## src/rtl/utim64_irq_ctrl_pkg.sv

```systemverilog
// ============================================================================
// Module  : utim64_irq_ctrl_pkg
// Purpose : Shared defaults and FSM state encoding for the utim64 IRQ stage.
// Revision: 1.0 - initial release
// ============================================================================
`default_nettype none

package utim64_irq_ctrl_pkg;

  localparam int CH_NUM_DEF = 4;
  localparam int NUM_W_DEF  = 2;
  localparam int MISS_W_DEF = 8;

  typedef enum logic {
    ST_IDLE = 1'b0,
    ST_REQ  = 1'b1
  } irq_state_t;

endpackage

`default_nettype wire

```

## src/rtl/utim64_irq_ctrl_if.sv

```systemverilog
// ============================================================================
// Module  : utim64_irq_ctrl_if
// Purpose : Register-access and request/ack handshake bundle of the IRQ stage.
// Revision: 1.0 - initial release
// ============================================================================
`default_nettype none

interface utim64_irq_ctrl_if
  import utim64_irq_ctrl_pkg::*;
#(
  parameter int CH_NUM = CH_NUM_DEF,
  parameter int NUM_W  = NUM_W_DEF
);

  logic              iMASK_WRITE;
  logic [CH_NUM-1:0] iMASK_DATA;
  logic              iCLEAR_WRITE;
  logic [CH_NUM-1:0] iCLEAR_DATA;
  logic [CH_NUM-1:0] oPENDING;
  logic [CH_NUM-1:0] oMASK;
  logic              oREQ_VALID;
  logic [NUM_W-1:0]  oREQ_NUM;
  logic              iREQ_ACK;

  // Master is the IRQ stage (it originates requests); slave is the host/controller.
  modport master (
    input  iMASK_WRITE, iMASK_DATA, iCLEAR_WRITE, iCLEAR_DATA, iREQ_ACK,
    output oPENDING, oMASK, oREQ_VALID, oREQ_NUM
  );

  modport slave (
    output iMASK_WRITE, iMASK_DATA, iCLEAR_WRITE, iCLEAR_DATA, iREQ_ACK,
    input  oPENDING, oMASK, oREQ_VALID, oREQ_NUM
  );

endinterface

`default_nettype wire

```

## src/rtl/utim64_irq_prio_enc.sv

```systemverilog
// ============================================================================
// Module  : utim64_irq_prio_enc
// Purpose : Combinational lowest-index-wins priority encoder.
// Revision: 1.0 - initial release
// ============================================================================
`default_nettype none

module utim64_irq_prio_enc
  import utim64_irq_ctrl_pkg::*;
#(
  parameter int CH_NUM = CH_NUM_DEF,
  parameter int NUM_W  = NUM_W_DEF
) (
  input  wire logic [CH_NUM-1:0] iREQ,
  output logic      [NUM_W-1:0]  oNUM,
  output logic                   oANY
);

  // Scanning from the top down lets the lowest set index overwrite last.
  always_comb begin
    oNUM = '0;
    oANY = |iREQ;
    for (int i = CH_NUM - 1; i >= 0; i--) begin
      if (iREQ[i]) begin
        oNUM = NUM_W'(i);
      end
    end
  end

endmodule

`default_nettype wire

```

## src/rtl/utim64_irq_ctrl.sv

```systemverilog
// ============================================================================
// Module  : utim64_irq_ctrl
// Purpose : Edge-detect, pending/mask and prioritised request delivery for
//           utim64 IRQs. Optional UTIM64_IRQ_MISS_COUNT_EN adds miss counters.
// Revision: 1.0 - initial release
// ============================================================================
`default_nettype none

module utim64_irq_ctrl
  import utim64_irq_ctrl_pkg::*;
#(
  parameter int CH_NUM = CH_NUM_DEF,
  parameter int NUM_W  = NUM_W_DEF
`ifdef UTIM64_IRQ_MISS_COUNT_EN
  ,
  parameter int MISS_W = MISS_W_DEF
`endif
) (
  input  wire logic                     iTIMER_CLOCK,
  input  wire logic                     inRESET,
  input  wire logic [CH_NUM-1:0]        iIRQ,
`ifdef UTIM64_IRQ_MISS_COUNT_EN
  output logic      [CH_NUM*MISS_W-1:0] oMISS_COUNT,
`endif
  utim64_irq_ctrl_if.master             bus
);

  logic [CH_NUM-1:0] r_prev;
  logic [CH_NUM-1:0] r_pending;
  logic [CH_NUM-1:0] r_mask;
  irq_state_t        r_state;
  logic              r_req_valid;
  logic [NUM_W-1:0]  r_req_num;

  logic [CH_NUM-1:0] w_event;
  logic [CH_NUM-1:0] w_sw_clr;
  logic [CH_NUM-1:0] w_ack_clr;
  logic [CH_NUM-1:0] w_clr;
  logic [CH_NUM-1:0] w_cand;
  logic [NUM_W-1:0]  w_win_num;
  logic              w_win_any;
  logic              w_ack;

  assign w_event  = iIRQ & ~r_prev;
  assign w_sw_clr = bus.iCLEAR_WRITE ? bus.iCLEAR_DATA : '0;
  assign w_ack    = (r_state == ST_REQ) && bus.iREQ_ACK;
  assign w_ack_clr = w_ack ? ({{(CH_NUM-1){1'b0}}, 1'b1} << r_req_num) : '0;
  assign w_clr    = w_sw_clr | w_ack_clr;
  assign w_cand   = r_pending & r_mask;

  utim64_irq_prio_enc #(
    .CH_NUM (CH_NUM),
    .NUM_W  (NUM_W)
  ) u_prio_enc (
    .iREQ (w_cand),
    .oNUM (w_win_num),
    .oANY (w_win_any)
  );

  // A fresh edge always beats a same-cycle clear of that bit.
  always_ff @(posedge iTIMER_CLOCK or negedge inRESET) begin
    if (!inRESET) begin
      r_prev    <= '0;
      r_pending <= '0;
      r_mask    <= '0;
    end else begin
      r_prev    <= iIRQ;
      r_pending <= w_event | (r_pending & ~w_clr);
      if (bus.iMASK_WRITE) begin
        r_mask <= bus.iMASK_DATA;
      end
    end
  end

  always_ff @(posedge iTIMER_CLOCK or negedge inRESET) begin
    if (!inRESET) begin
      r_state     <= ST_IDLE;
      r_req_valid <= 1'b0;
      r_req_num   <= '0;
    end else begin
      case (r_state)
        ST_IDLE: begin
          if (w_win_any) begin
            r_req_num   <= w_win_num;
            r_req_valid <= 1'b1;
            r_state     <= ST_REQ;
          end
        end
        ST_REQ: begin
          // The request is held regardless of mask/clear until acknowledged.
          if (bus.iREQ_ACK) begin
            r_req_valid <= 1'b0;
            r_state     <= ST_IDLE;
          end
        end
        default: begin
          r_req_valid <= 1'b0;
          r_state     <= ST_IDLE;
        end
      endcase
    end
  end

  assign bus.oPENDING   = r_pending;
  assign bus.oMASK      = r_mask;
  assign bus.oREQ_VALID = r_req_valid;
  assign bus.oREQ_NUM   = r_req_num;

`ifdef UTIM64_IRQ_MISS_COUNT_EN
  for (genvar k = 0; k < CH_NUM; k++) begin : g_miss
    logic [MISS_W-1:0] r_cnt;
    logic              w_hit;

    assign w_hit = w_event[k] & r_pending[k];

    always_ff @(posedge iTIMER_CLOCK or negedge inRESET) begin
      if (!inRESET) begin
        r_cnt <= '0;
      end else if (w_sw_clr[k]) begin
        r_cnt <= w_hit ? {{(MISS_W-1){1'b0}}, 1'b1} : '0;
      end else if (w_hit && !w_clr[k] && (r_cnt != {MISS_W{1'b1}})) begin
        r_cnt <= r_cnt + 1'b1;
      end
    end

    assign oMISS_COUNT[k*MISS_W +: MISS_W] = r_cnt;
  end
`endif

endmodule

`default_nettype wire

```

## src/flat_wrapper.sv

```systemverilog
// flat-port wrapper written by rule: the top's interface ports become plain ports
module utim64_irq_ctrl_flat import utim64_irq_ctrl_pkg::*;
#(
  parameter int CH_NUM = CH_NUM_DEF,
  parameter int NUM_W  = NUM_W_DEF

)
  (iTIMER_CLOCK, inRESET, iIRQ, bus_iMASK_WRITE, bus_iMASK_DATA, bus_iCLEAR_WRITE, bus_iCLEAR_DATA, bus_iREQ_ACK, bus_oPENDING, bus_oMASK, bus_oREQ_VALID, bus_oREQ_NUM);
  utim64_irq_ctrl_if #(.CH_NUM(CH_NUM), .NUM_W(NUM_W)) bus_i ();
  input  wire logic iTIMER_CLOCK;
  input  wire logic inRESET;
  input  wire logic [CH_NUM-1:0] iIRQ;
  input wire logic [$bits(bus_i.iMASK_WRITE)-1:0] bus_iMASK_WRITE;
  input wire logic [$bits(bus_i.iMASK_DATA)-1:0] bus_iMASK_DATA;
  input wire logic [$bits(bus_i.iCLEAR_WRITE)-1:0] bus_iCLEAR_WRITE;
  input wire logic [$bits(bus_i.iCLEAR_DATA)-1:0] bus_iCLEAR_DATA;
  input wire logic [$bits(bus_i.iREQ_ACK)-1:0] bus_iREQ_ACK;
  output wire logic [$bits(bus_i.oPENDING)-1:0] bus_oPENDING;
  output wire logic [$bits(bus_i.oMASK)-1:0] bus_oMASK;
  output wire logic [$bits(bus_i.oREQ_VALID)-1:0] bus_oREQ_VALID;
  output wire logic [$bits(bus_i.oREQ_NUM)-1:0] bus_oREQ_NUM;
  assign bus_i.iMASK_WRITE = bus_iMASK_WRITE;
  assign bus_i.iMASK_DATA = bus_iMASK_DATA;
  assign bus_i.iCLEAR_WRITE = bus_iCLEAR_WRITE;
  assign bus_i.iCLEAR_DATA = bus_iCLEAR_DATA;
  assign bus_i.iREQ_ACK = bus_iREQ_ACK;
  assign bus_oPENDING = bus_i.oPENDING;
  assign bus_oMASK = bus_i.oMASK;
  assign bus_oREQ_VALID = bus_i.oREQ_VALID;
  assign bus_oREQ_NUM = bus_i.oREQ_NUM;
  utim64_irq_ctrl #(.CH_NUM(CH_NUM), .NUM_W(NUM_W)) u_core (.iTIMER_CLOCK(iTIMER_CLOCK), .inRESET(inRESET), .iIRQ(iIRQ), .bus(bus_i));
endmodule
```

## config.mk

```make
export PLATFORM = asap7
export DESIGN_NAME = utim64_irq_ctrl_flat
export DESIGN_NICKNAME = d
export VERILOG_FILES = /design/src/rtl/utim64_irq_ctrl_pkg.sv /design/src/rtl/utim64_irq_ctrl_if.sv /design/src/rtl/utim64_irq_prio_enc.sv /design/src/rtl/utim64_irq_ctrl.sv /design/src/flat_wrapper.sv
export SDC_FILE = /design/constraint.sdc
export NUM_CORES = 1
export LEC_CHECK = 0
export BUFFER_PORTS_ARGS = -buffer_cell BUFx2_ASAP7_75t_R
export CAP_MARGIN = 20
export CORE_MARGIN = 1
export CORE_UTILIZATION = 49
export CORNER = BC
export CTS_CLUSTER_DIAMETER = 50
export CTS_CLUSTER_SIZE = 30
export DETAILED_ROUTE_END_ITERATION = 10
export MAX_ROUTING_LAYER = M5
export PLACE_DENSITY = 0.89
export SYNTH_ARGS = -nofsm -noshare
export SYNTH_HDL_FRONTEND = slang
export SYNTH_HIERARCHICAL = 1
export SYNTH_MINIMUM_KEEP_SIZE = 0
export SYNTH_SLANG_ARGS = --single-unit
export TNS_END_PERCENT = 20
```

## constraint.sdc

```tcl
# times in ps, capacitances in fF
create_clock -name iTIMER_CLOCK -period 177 [get_ports iTIMER_CLOCK]
set_input_delay 35.4 -clock iTIMER_CLOCK [delete_from_list [all_inputs] [get_ports iTIMER_CLOCK]]
set_output_delay 35.4 -clock iTIMER_CLOCK [all_outputs]
set_load 2 [all_outputs]
```

; After elaboration in Yosys (flattened, before gate mapping)
; Cells that the tools add are included.
[classes]
eq_ne = 2
n_shift = 1
muxes = 12
bitwise_logic = 8
reduce_logical = 4
[ops]
columns = cell, n
row1 = $and 4x4->4, 3
row2 = $mux 2, 4
row3 = $mux 4, 2
row4 = $not 4->4, 2
row5 = $or 4x4->4, 2
row6 = $mux 1, 4
row7 = $ne 2x2->1 const B, 2
row8 = $pmux 1 s2, 2
row9 = $reduce_and 2->1, 2
row10 = $reduce_or 4->1, 1
row11 = $shl 1x2->4 const A, 1
row12 = $logic_and 1x1->1, 1
row13 = $not 1->1, 1
[totals]
register_bits = 16
out_inout_bits = 11
word_cells = 33

; Logic depth before layout (Yosys ltp)
; Gate-level depths: netlist of run 1.
[logic_depth]
ltp_word = 6
depth_mapped = 5

; Cells and area by module
; The synthesis of run 1 kept the hierarchy.
[by_module_without_submodules]
columns = module, n_inst, cells_each, area_each_um2
row1 = utim64_irq_ctrl, 1, 65, 10.060
row2 = utim64_irq_prio_enc, 1, 6, 0.554

; Least setup slack after synthesis of run 1
; OpenSTA, ideal clock, no wires.
[synth_timing]
path_type = flip-flop to flip-flop
from = register u_core.r_mask[1], in the netlist u_core/bus.oMASK[1]
to = register u_core.r_req_num[0], in the netlist u_core/bus.oREQ_NUM[0]
setup_time_ps = 14.7
t_arrival_ps = 136.3
required_ps = 162.3
setup_slack_ps = 26.0
path_stages_with_launch = 5
path_buffers = 0
period_less_slack_ps = 151.0
path_cell_list = DFFASRHQNx1 > NOR2x1 > OR4x2 > NAND2x1 > OA21x2
[synth_via]
elab_chain_len = 3
word_cells_on_any_way = 5
cone_classes = mux: 2 / bitwise: 1 / reduce/logical: 2
[synth_lines]
columns = element, line
row1 = "start, declared", utim64_irq_ctrl.sv:30  ; logic [CH_NUM-1:0] r_mask;
row2 = "start signal, assigned", utim64_irq_ctrl.sv:70  ; r_mask <= bus.iMASK_DATA;
row3 = $and 4x4->4, utim64_irq_ctrl.sv:49  ; assign w_cand = r_pending & r_mask;
row4 = via u_core.w_cand[1], utim64_irq_ctrl.sv:39  ; logic [CH_NUM-1:0] w_cand;
row5 = $reduce_or 4->1, utim64_irq_prio_enc.sv:22  ; oANY = |iREQ;
row6 = via u_core.w_win_any, utim64_irq_ctrl.sv:41  ; logic w_win_any;
row7 = $reduce_and 2->1 (no line), --
row8 = "end signal, assigned", utim64_irq_ctrl.sv:84  ; r_req_num <= w_win_num;
row9 = "end, declared", utim64_irq_ctrl.sv:33  ; logic [NUM_W-1:0] r_req_num;
; The timed path passes the listed nets, and every way through them passes these cells.
; A chain may end at the register's enable or synchronous reset.

; Final worst setup path of run 1
; Ends and elaborated chain as after synthesis.

==> flow_summary.ini, run 1 <==
[layout]
final_nets = 137
syn2layout_area_growth_pct = 37.9
fin_util_pct = 73.8
antenna_cells = 0
final_cell_mix = 34 x BUFx2, 16 x DFFASRHQNx1, 16 x TIEHIx1
layout_commonest_cell = BUFx2
drive_gt1_share_pct = 37.0
nFillCells = 116

[sta]
tns_ps = 0
rsz0062_at_grt = false
relSlewSlack_pct = 83.9
hold_viol = 0
setup_viol = 0
fin_crit_sh_pct = 91.2
fin_skew_ps = 2.28
slew_viol_final = 0
worst_pin_slew_ps = 51.4
period_needed_ps = 161
fmax_ghz = 6.19

[synth]
syn_area_sq_um = 10.6
yosys.cell_types.count = 17
synth_top_area_cell = DFFASRHQNx1
yosys_warnings = 34
syn_area_per_cell_sq_um = 0.149
synth_top_area_share_pct = 57.1
synth-seq-cells = 16
synthTopCellsByArea = DFFASRHQNx1 57%, NAND2x1 6.6%, NOR2x1 6.6%
yosysSeqAreaShare_pct = 57.1
synthCells = 71

[global_route]
grt_usage_pct = 8.71
use_m4_pct = 2.04
grt.overflow.total = 0
grt_pass1_vias = 827
grt_use_m3_pct = 14.1
grt-busiest-layer = M3
grt_max_degree = 17
grt.m2_usage_pct = 12.5
grt_pass1_wl_microns = 356

[clocking]
max-clock-path-buffers = 2
cts_inserted_buffers = 3
cts_tree = done
clkSlewWorstSetupHoldPaths_ps = 22
ctsResizeCount = 0
cts_sinks = 16
cts_setup_buffers = 0
cts-htree-levels = 1
insertion_delay_ps = 33
cts-root-buf = BUFx2

[pwr]
p_leak_nw = 6.15
p_per_area_nw_per_um2 = 30900
ir_drop_uv = 9780

[critical_path]
r2r_slack_ps = 16
rr_startpoint = u_core/bus.oMASK[1]
setup.worst_path.start_class = register
worstPathMaxFanout = 4
r2r-end = u_core/bus.oREQ_NUM[0]
end_kind = register
cp.arrival_ps = 182
cp.required_ps = 198
path_cells = NOR2x1 -> OR4x2 -> NAND2x1 -> OA21x2
ff2ff_path_depth = 4
slowest_delay_ps = 51
critical_path.slowest_cell = DFFASRHQNx1
path_class = register to register

[die]
boundaryPins = 28
die_h_microns = 6.65
rows = 16
initial_core_util_pct = 53.5
die_area_sq_um = 44.3
core_area_sq_um = 19.8
die_x_microns = 6.65

[route]
drt-total-wl_microns = 213
via_per_inst = 5.44
first_iter_violations = 10
wl_per_cell_microns = 1.41
drc = 0
first_pass_iters = 2
via_count = 821
ant_nets = 0

[status]
status = completed

[place]
gp_congestion = 0.531
hpwlAfterDp_microns = 170
io_buffers = 27

[flow_run]
cap_viol_max_count = 0

[min_path]
hp-class = input port to async pin
[synth_stat cells (all sizes together)]
master     number
AOI21           1
NAND2           8
AND3            1
OA21            5
DFFASRHQN      16
AO32            4
AO21            4
OAI21           1
TIEHI           1
NOR2            8
INV            15
OR4             5
BUF             2
[area by class of cell]
type | instances | area [sq um] | area share (%)
Sequential cell | 16 | 6.07 | 41.4
Multi-Input combinational cell | 37 | 3.57 | 24.4
Timing Repair Buffer | 31 | 2.26 | 15.4
Tap cell | 32 | 0.933 | 6.37
Inverter | 15 | 0.714 | 4.88
Tie cell | 16 | 0.700 | 4.78
Clock buffer | 4 | 0.394 | 2.69
[sequential cells by signal, indices dropped and copies added, names as in the netlist]
register and count:
u_core/bus.oMASK 4, u_core/bus.oPENDING 4, u_core/r_prev 4, u_core/bus.oREQ_NUM 2, u_core/bus.oREQ_VALID 1, u_core/r_state 1
[worst max-delay path: cells and delay by family, from the launching register on]
family,cells,cell delay [ps]
DFF,1,51
AOI/OAI and AO/OA,1,22
and+or+nand+nor,3,76
[kinds of logic (layout without fill, tap and decap cells)]
| family | Yosys count | after routing | share of synthesized area (%) |
|---|---|---|---|
| simple gates | 22 | 22 | 19.0 |
| buf+inv | 17 | 50 | 8.79 |
| flops | 16 | 16 | 57.1 |
| compound gates | 15 | 15 | 14.7 |
| other cells | 1 | 16 | 0.412 |
[timing repair]
action / 4_1_cts / 5_1_grt
setup endpoints to repair: 0 / 0
hold buffers: 1 / 3
hold endpoints to repair: 1 / 3
[worst max-delay path by stage]
stage                                    from                      to  slack (ps)  cells past startpoint
final                     u_core/bus.oMASK[1]  u_core/bus.oREQ_NUM[0]          16                      4
after floorplan           u_core/bus.oMASK[1]  u_core/bus.oREQ_NUM[0]          26                      4
after CTS                 u_core/bus.oMASK[1]  u_core/bus.oREQ_NUM[0]          16                      4
after detailed placement  u_core/bus.oMASK[1]  u_core/bus.oREQ_NUM[0]          19                      4
after global routing      u_core/bus.oMASK[1]  u_core/bus.oREQ_NUM[0]          11                      4
after global placement    u_core/bus.oMASK[1]  u_core/bus.oREQ_NUM[0]          23                      4
[metrics by stage]
step / setup WS, ps / hold WS (ps) / std cells / instance area, sq um / power (mW)
after floorplan: 26.0 / 18.5 / 86 / 11.3 / 0.322
after global placement: 22.7 / 37.1 / 143 / 14.0 / 0.357
after detailed placement: 18.9 / 37.2 / 143 / 14.0 / 0.361
after CTS: 15.5 / 0.0418 / 148 / 14.4 / 0.451
after global routing: 11.1 / 5.16 / 151 / 14.6 / 0.467
final: 15.5 / 5.24 / 151 / 14.6 / 0.453
[layer usage]
| layer | up-vias | share of wire [%] | wire, microns |
|---|---|---|---|
| M4 | 24 | 8.0 | 17 |
| M1 | 308 | - | - |
| M3 | 64 | 52 | 111 |
| M2 | 425 | 30 | 64 |
| M7 | - | 0 | 0 |
| M6 | 0 | 0 | 0 |
| M5 | 0 | 8.9 | 19 |
[power by group]
part	switching, mW	total [mW]	internal [mW]
sequential	0.0359	0.197	0.161
clock	0.0450	0.0933	0.0483
combinational	0.0827	0.162	0.0794
(Power assumes the default switching activity.)
==> run 2: changes to the inputs <==
--- a/config.mk
+++ b/config.mk
@@ -10,6 +10,7 @@
 export CORE_MARGIN = 1
 export CORE_UTILIZATION = 49
 export CORNER = BC
+export CTS_BUF_LIST = BUFx8_ASAP7_75t_R BUFx16f_ASAP7_75t_R
 export CTS_CLUSTER_DIAMETER = 50
 export CTS_CLUSTER_SIZE = 30
 export DETAILED_ROUTE_END_ITERATION = 10
==> run 2 against run 1 <==
Compared with the run above:
- via count decreased by 5.7%
- setup slack got worse by 0.87 ps
- combinational power about the same
- sequential cell count unchanged
- clock skew decreased by 1.4 ps
- hold slack got worse by 3.5 ps
- first-iteration DRC count decreased by 30%
- routed wire length decreased by 2.8%
- cell count decreased by 2.6%
- power increased by 12%
- sequential power about the same
- largest cell class unchanged
==> flow_summary.ini, run 2 (synthesis gave the netlist of run 1 again) <==
[status]
status = completed

[sta]
fin_crit_sh_pct = 91.7
rsz0062_at_grt = false
relSlewSlack_pct = 83.9
setup_viol = 0
period_needed_ps = 162
fmax_ghz = 6.16
slew_viol_final = 0
hold_viol = 0
worst_pin_slew_ps = 51.5
fin_skew_ps = 0.886
tns_ps = 0
fin_ws_ps = 14.7

[clocking]
insertion_delay_ps = 33
max-clock-path-buffers = 2
ctsResizeCount = 0
clkSlewWorstSetupHoldPaths_ps = 10
cts_tree = done
cts-hold-fix-buffers = 0
cts-root-buf = BUFx8
cts_setup_buffers = 0
cts_sinks = 16
cts_inserted_buffers = 3
cts-htree-levels = 1

[critical_path]
r2r-end = u_core/bus.oREQ_NUM[0]
cp.depth = 4
end_kind = register
path_delay_family = simple AND/OR/NAND/NOR gates
cp.required_ps = 197
r2r_slack_ps = 15
worstPathMaxFanout = 4
cp.arrival_ps = 182
slowest_delay_ps = 49
worst-path-buf-inv = 0
setup.worst_path.start_class = register
endpoint = u_core/bus.oREQ_NUM[0]
path_cells = NOR2x1 -> OR4x2 -> NAND2x1 -> OA21x2
ff2ff_path_depth = 4
critical_path.slowest_cell = DFFASRHQNx1
startpoint = u_core/bus.oMASK[1]
path_class = register to register
rr_startpoint = u_core/bus.oMASK[1]

[place]
gp_congestion = 0.531
placed_cell_area_sq_um = 14.0
hpwlAfterDp_microns = 170
dp_slack_ps = 18.9
io_buffers = 27

[die]
initial_core_util_pct = 53.5
die_x_microns = 6.65
boundaryPins = 28
die_h_microns = 6.65
core_area_sq_um = 19.8
die_area_sq_um = 44.3
rows = 16

[global_route]
grt_usage_pct = 8.60
grt_pass1_vias = 805
grt.overflow.total = 0
grt_pass1_wl_microns = 352
grt_max_degree = 17

[route]
drc = 0
first_iter_violations = 7
dr_wl_m4_microns = 14
m2Wirelength_microns = 69
first_pass_iters = 2
wl_per_cell_microns = 1.41
routed-wl-m3_microns = 104
via_per_inst = 5.27
ant_nets = 0
drt-total-wl_microns = 207
via_count = 774

[layout]
drive_gt1_share_pct = 34.8
syn2layout_area_growth_pct = 38.1
nFillCells = 107
stdcell_area_sq_um = 14.7
final_nets = 133
layout_commonest_cell = BUFx2
antenna_cells = 0
final_cell_mix = 27 x BUFx2, 16 x DFFASRHQNx1, 16 x TIEHIx1

[min_path]
hp-class = input port to register

[pwr]
p_per_area_nw_per_um2 = 34600
p_leak_nw = 6.30
ir_drop_uv = 10200

[flow_run]
cap_viol_max_count = 0
## run 2: cell types whose count changed in the layout (fill, tap and decap cells not counted)
| cell | before | now |
|---|---|---|
| BUFx2 | 34 | 27 |
| BUFx8 | 1 | 4 |
## run 2: stage by stage
step | std cells | power [mW] | hold WS [ps] | util, %
after global routing | 147 | 0.522 | 1.20 | 73.9
final | 147 | 0.508 | 1.74 | 73.9
after CTS | 147 | 0.508 | 1.83 | 73.9
after floorplan | 86 | 0.322 | 18.5 | -
after detailed placement | 143 | 0.361 | 37.2 | 70.4
after global placement | 143 | 0.357 | 37.1 | 70.4
## run 2: worst reg2reg max path: cells and delay by family, from the launching register on
family / cells / stage delay (ps)
AOI/OAI and AO/OA: 1 / 22
DFF: 1 / 49
and+or+nand+nor: 3 / 78
## run 2: worst min-delay path by stage
stage,endpoint,startpoint,cells past startpoint
global placement,u_core/r_prev[3],iIRQ[3],1
global route,u_core/r_prev[1],iIRQ[1],1
finish,u_core/r_prev[1],iIRQ[1],1
detailed placement,u_core/r_prev[1],iIRQ[1],1
floorplan,u_core/bus.oMASK[0],inRESET,0
CTS,u_core/r_prev[1],iIRQ[1],1
## run 2: area by class of cell
| cell class | instances | area (sq um) | area share, % |
|---|---|---|---|
| Tap cell | 32 | 0.933 | 6.37 |
| Tie cell | 16 | 0.700 | 4.78 |
| Inverter | 15 | 0.714 | 4.88 |
| Sequential cell | 16 | 6.07 | 41.4 |
| Multi-Input combinational cell | 37 | 3.57 | 24.4 |
| Clock buffer | 4 | 0.700 | 4.78 |
| Timing Repair Buffer | 27 | 1.97 | 13.4 |
## run 2: where the power goes
part	internal, mW	switching (mW)
Clock	0.102	0.0468
Combinational	0.0780	0.0825
Sequential	0.163	0.0359
## run 2: per-layer routing
layer | GRT usage, % | share of wire (%) | up-vias
M5 | 3.68 | 8.2 | 0
M6 | - | 0 | 0
M3 | 13.7 | 50 | 55
M7 | - | 0 | -
M1 | - | - | 300
M2 | 13.0 | 33 | 397
M4 | 1.94 | 6.8 | 22
==> run 3: changes to the inputs <==
==> constraint.sdc (replaced) <==
# times in ps, capacitances in fF
create_clock -name iTIMER_CLOCK -period 177 [get_ports iTIMER_CLOCK]
set_input_delay 8.85 -clock iTIMER_CLOCK [delete_from_list [all_inputs] [get_ports iTIMER_CLOCK]]
set_output_delay 8.85 -clock iTIMER_CLOCK [all_outputs]
set_load 2 [all_outputs]
==> run 3 against run 2 <==
Compared with the run above:
- hold slack gained 1.9 ps
- cell count grew 22%
- setup slack lost 2.3 ps
- non-clock buffer count grew 32
- power grew 4.2%
- cell area grew 16%
- critical path depth is the same
- die area is the same
- fmax shrank 1.4%
- via count grew 25%
- combinational power grew 12%
- clock-buffer cell count is the same
- critical path type unchanged
- largest cell class unchanged
==> flow_summary.ini, run 3 (synthesis gave the netlist of run 1 again) <==
[sta]
fin_ws_ps = 12.4
rsz0062_at_grt = false
relSlewSlack_pct = 83.8
fin_crit_sh_pct = 93.0
period_needed_ps = 165
whs_ps = 3.68
setup_viol = 0
hold_viol = 0
tns_ps = 0
slew_viol_final = 0
fmax_ghz = 6.08
worst_pin_slew_ps = 51.7
fin_skew_ps = 0.967

[route]
drc = 0
first_iter_violations = 23
wl_per_cell_microns = 1.48
via_count = 966
first_pass_iters = 2
drt-total-wl_microns = 265
ant_nets = 0
via_per_inst = 5.40

[global_route]
grt-busiest-layer = M3
grt_pass1_vias = 964
grt.overflow.total = 0
grt_max_degree = 17
use_m4_pct = 3.30
grt.m2_usage_pct = 16.0
grt_pass1_wl_microns = 446
grt_use_m3_pct = 18.1
grt_usage_pct = 10.8

[die]
core_area_sq_um = 19.8
boundaryPins = 28
initial_core_util_pct = 53.5
die_area_sq_um = 44.3
rows = 16
die_h_microns = 6.65
die_x_microns = 6.65

[critical_path]
end_kind = register
critical_path.slowest_cell = DFFASRHQNx1
rr_startpoint = u_core/bus.oMASK[1]
cp.arrival_ps = 184
endpoint = u_core/bus.oREQ_NUM[0]
cp.required_ps = 197
path_delay_family = simple AND/OR/NAND/NOR gates
worst-path-buf-inv = 0
path_class = register to register
ff2ff_path_depth = 4
r2r-end = u_core/bus.oREQ_NUM[0]
startpoint = u_core/bus.oMASK[1]
path_cells = NOR2x1 -> OR4x2 -> NAND2x1 -> OA21x2
r2r_slack_ps = 12
slowest_delay_ps = 50
setup.worst_path.start_class = register
worstPathMaxFanout = 4
cp.depth = 4

[layout]
stdcell_area_sq_um = 17.0
syn2layout_area_growth_pct = 60.0
layout_commonest_cell = BUFx2
final_nets = 165
final_cell_mix = 59 x BUFx2, 16 x DFFASRHQNx1, 16 x TIEHIx1
drive_gt1_share_pct = 49.0
antenna_cells = 0

[clocking]
cts_tree = done
cts_sinks = 16
cts-root-buf = BUFx8
max-clock-path-buffers = 2
insertion_delay_ps = 33
cts_inserted_buffers = 3
cts-htree-levels = 1
clkSlewWorstSetupHoldPaths_ps = 11

[pwr]
combPwrFrac_pct = 34.0
p_leak_nw = 7.74
clkPwrFrac_pct = 28.1
ir_drop_uv = 13200
p_per_area_nw_per_um2 = 31100
p_sw_mw = 0.173
internal_power_mw = 0.355
seqPwrFrac_pct = 37.9
switching_share_pct = 32.8

[place]
hpwlAfterDp_microns = 170
gp_congestion = 0.531
io_buffers = 27
placed_cell_area_sq_um = 14.0
dp_slack_ps = 18.9

[status]
status = completed

[min_path]
hp-class = input port to register

[flow_run]
cap_viol_max_count = 0
[run 3: changes by cell type in the layout (fill, tap and decap cells not counted)]
cell	previous run	this run
BUFx2	27	59
[run 3: final cells by class]
class | count | area, sq um
tie | 16 | 0.700
tap | 32 | 0.933
timing repair buffer | 59 | 4.30
fill | 75 | 2.84
clock buffer | 4 | 0.700
sequential | 16 | 6.07
inverter | 15 | 0.714
multi-input combinational | 37 | 3.57
[run 3: what timing repair did]
item | CTS | global route
endpoints found under the hold margin | 30 | 0
hold buffers | 32 | 0
setup buffers | 0 | 0
resized for setup | 0 | 0
[run 3: worst min-delay path by stage]
| stage | from | to | slack (ps) | cells past startpoint |
|---|---|---|---|---|
| floorplan | inRESET | u_core/bus.oMASK[0] | -8 | 0 |
| global placement | iIRQ[3] | u_core/r_prev[3] | 11 | 1 |
| detailed placement | iIRQ[1] | u_core/r_prev[1] | 11 | 1 |
| CTS | bus_iCLEAR_WRITE | u_core/bus.oPENDING[3] | 3 | 3 |
| global route | bus_iCLEAR_WRITE | u_core/bus.oPENDING[0] | 3 | 3 |
| finish | bus_iCLEAR_WRITE | u_core/bus.oPENDING[0] | 4 | 3 |
[run 3: metal layers]
layer	up-vias	wire length, microns
M5	0	13
M7	-	0
M6	0	0
M4	18	29
M3	97	142
M1	364	-
M2	487	79
[run 3: power groups by stage]
stage               registers (mW)  clock network [mW]  logic (mW)
detailed placement           0.201                   0       0.160
CTS                          0.199               0.149       0.177
finish                       0.200               0.149       0.180
global route                 0.202               0.154       0.186
global placement             0.200                   0       0.157
floorplan                    0.188                   0       0.133
[run 3: through the flow]
step	instances	power [mW]	util (%)
floorplan	86	0.322	-
global placement	143	0.357	70.4
detailed placement	143	0.361	70.4
CTS	179	0.525	85.7
global route	179	0.543	85.7
finish	179	0.529	85.7
[run 3: worst register-to-register path: stages (launching register included)]
cell         delay [ps]
DFFASRHQNx1          50
NOR2x1               21
OR4x2                38
NAND2x1              20
OA21x2               22
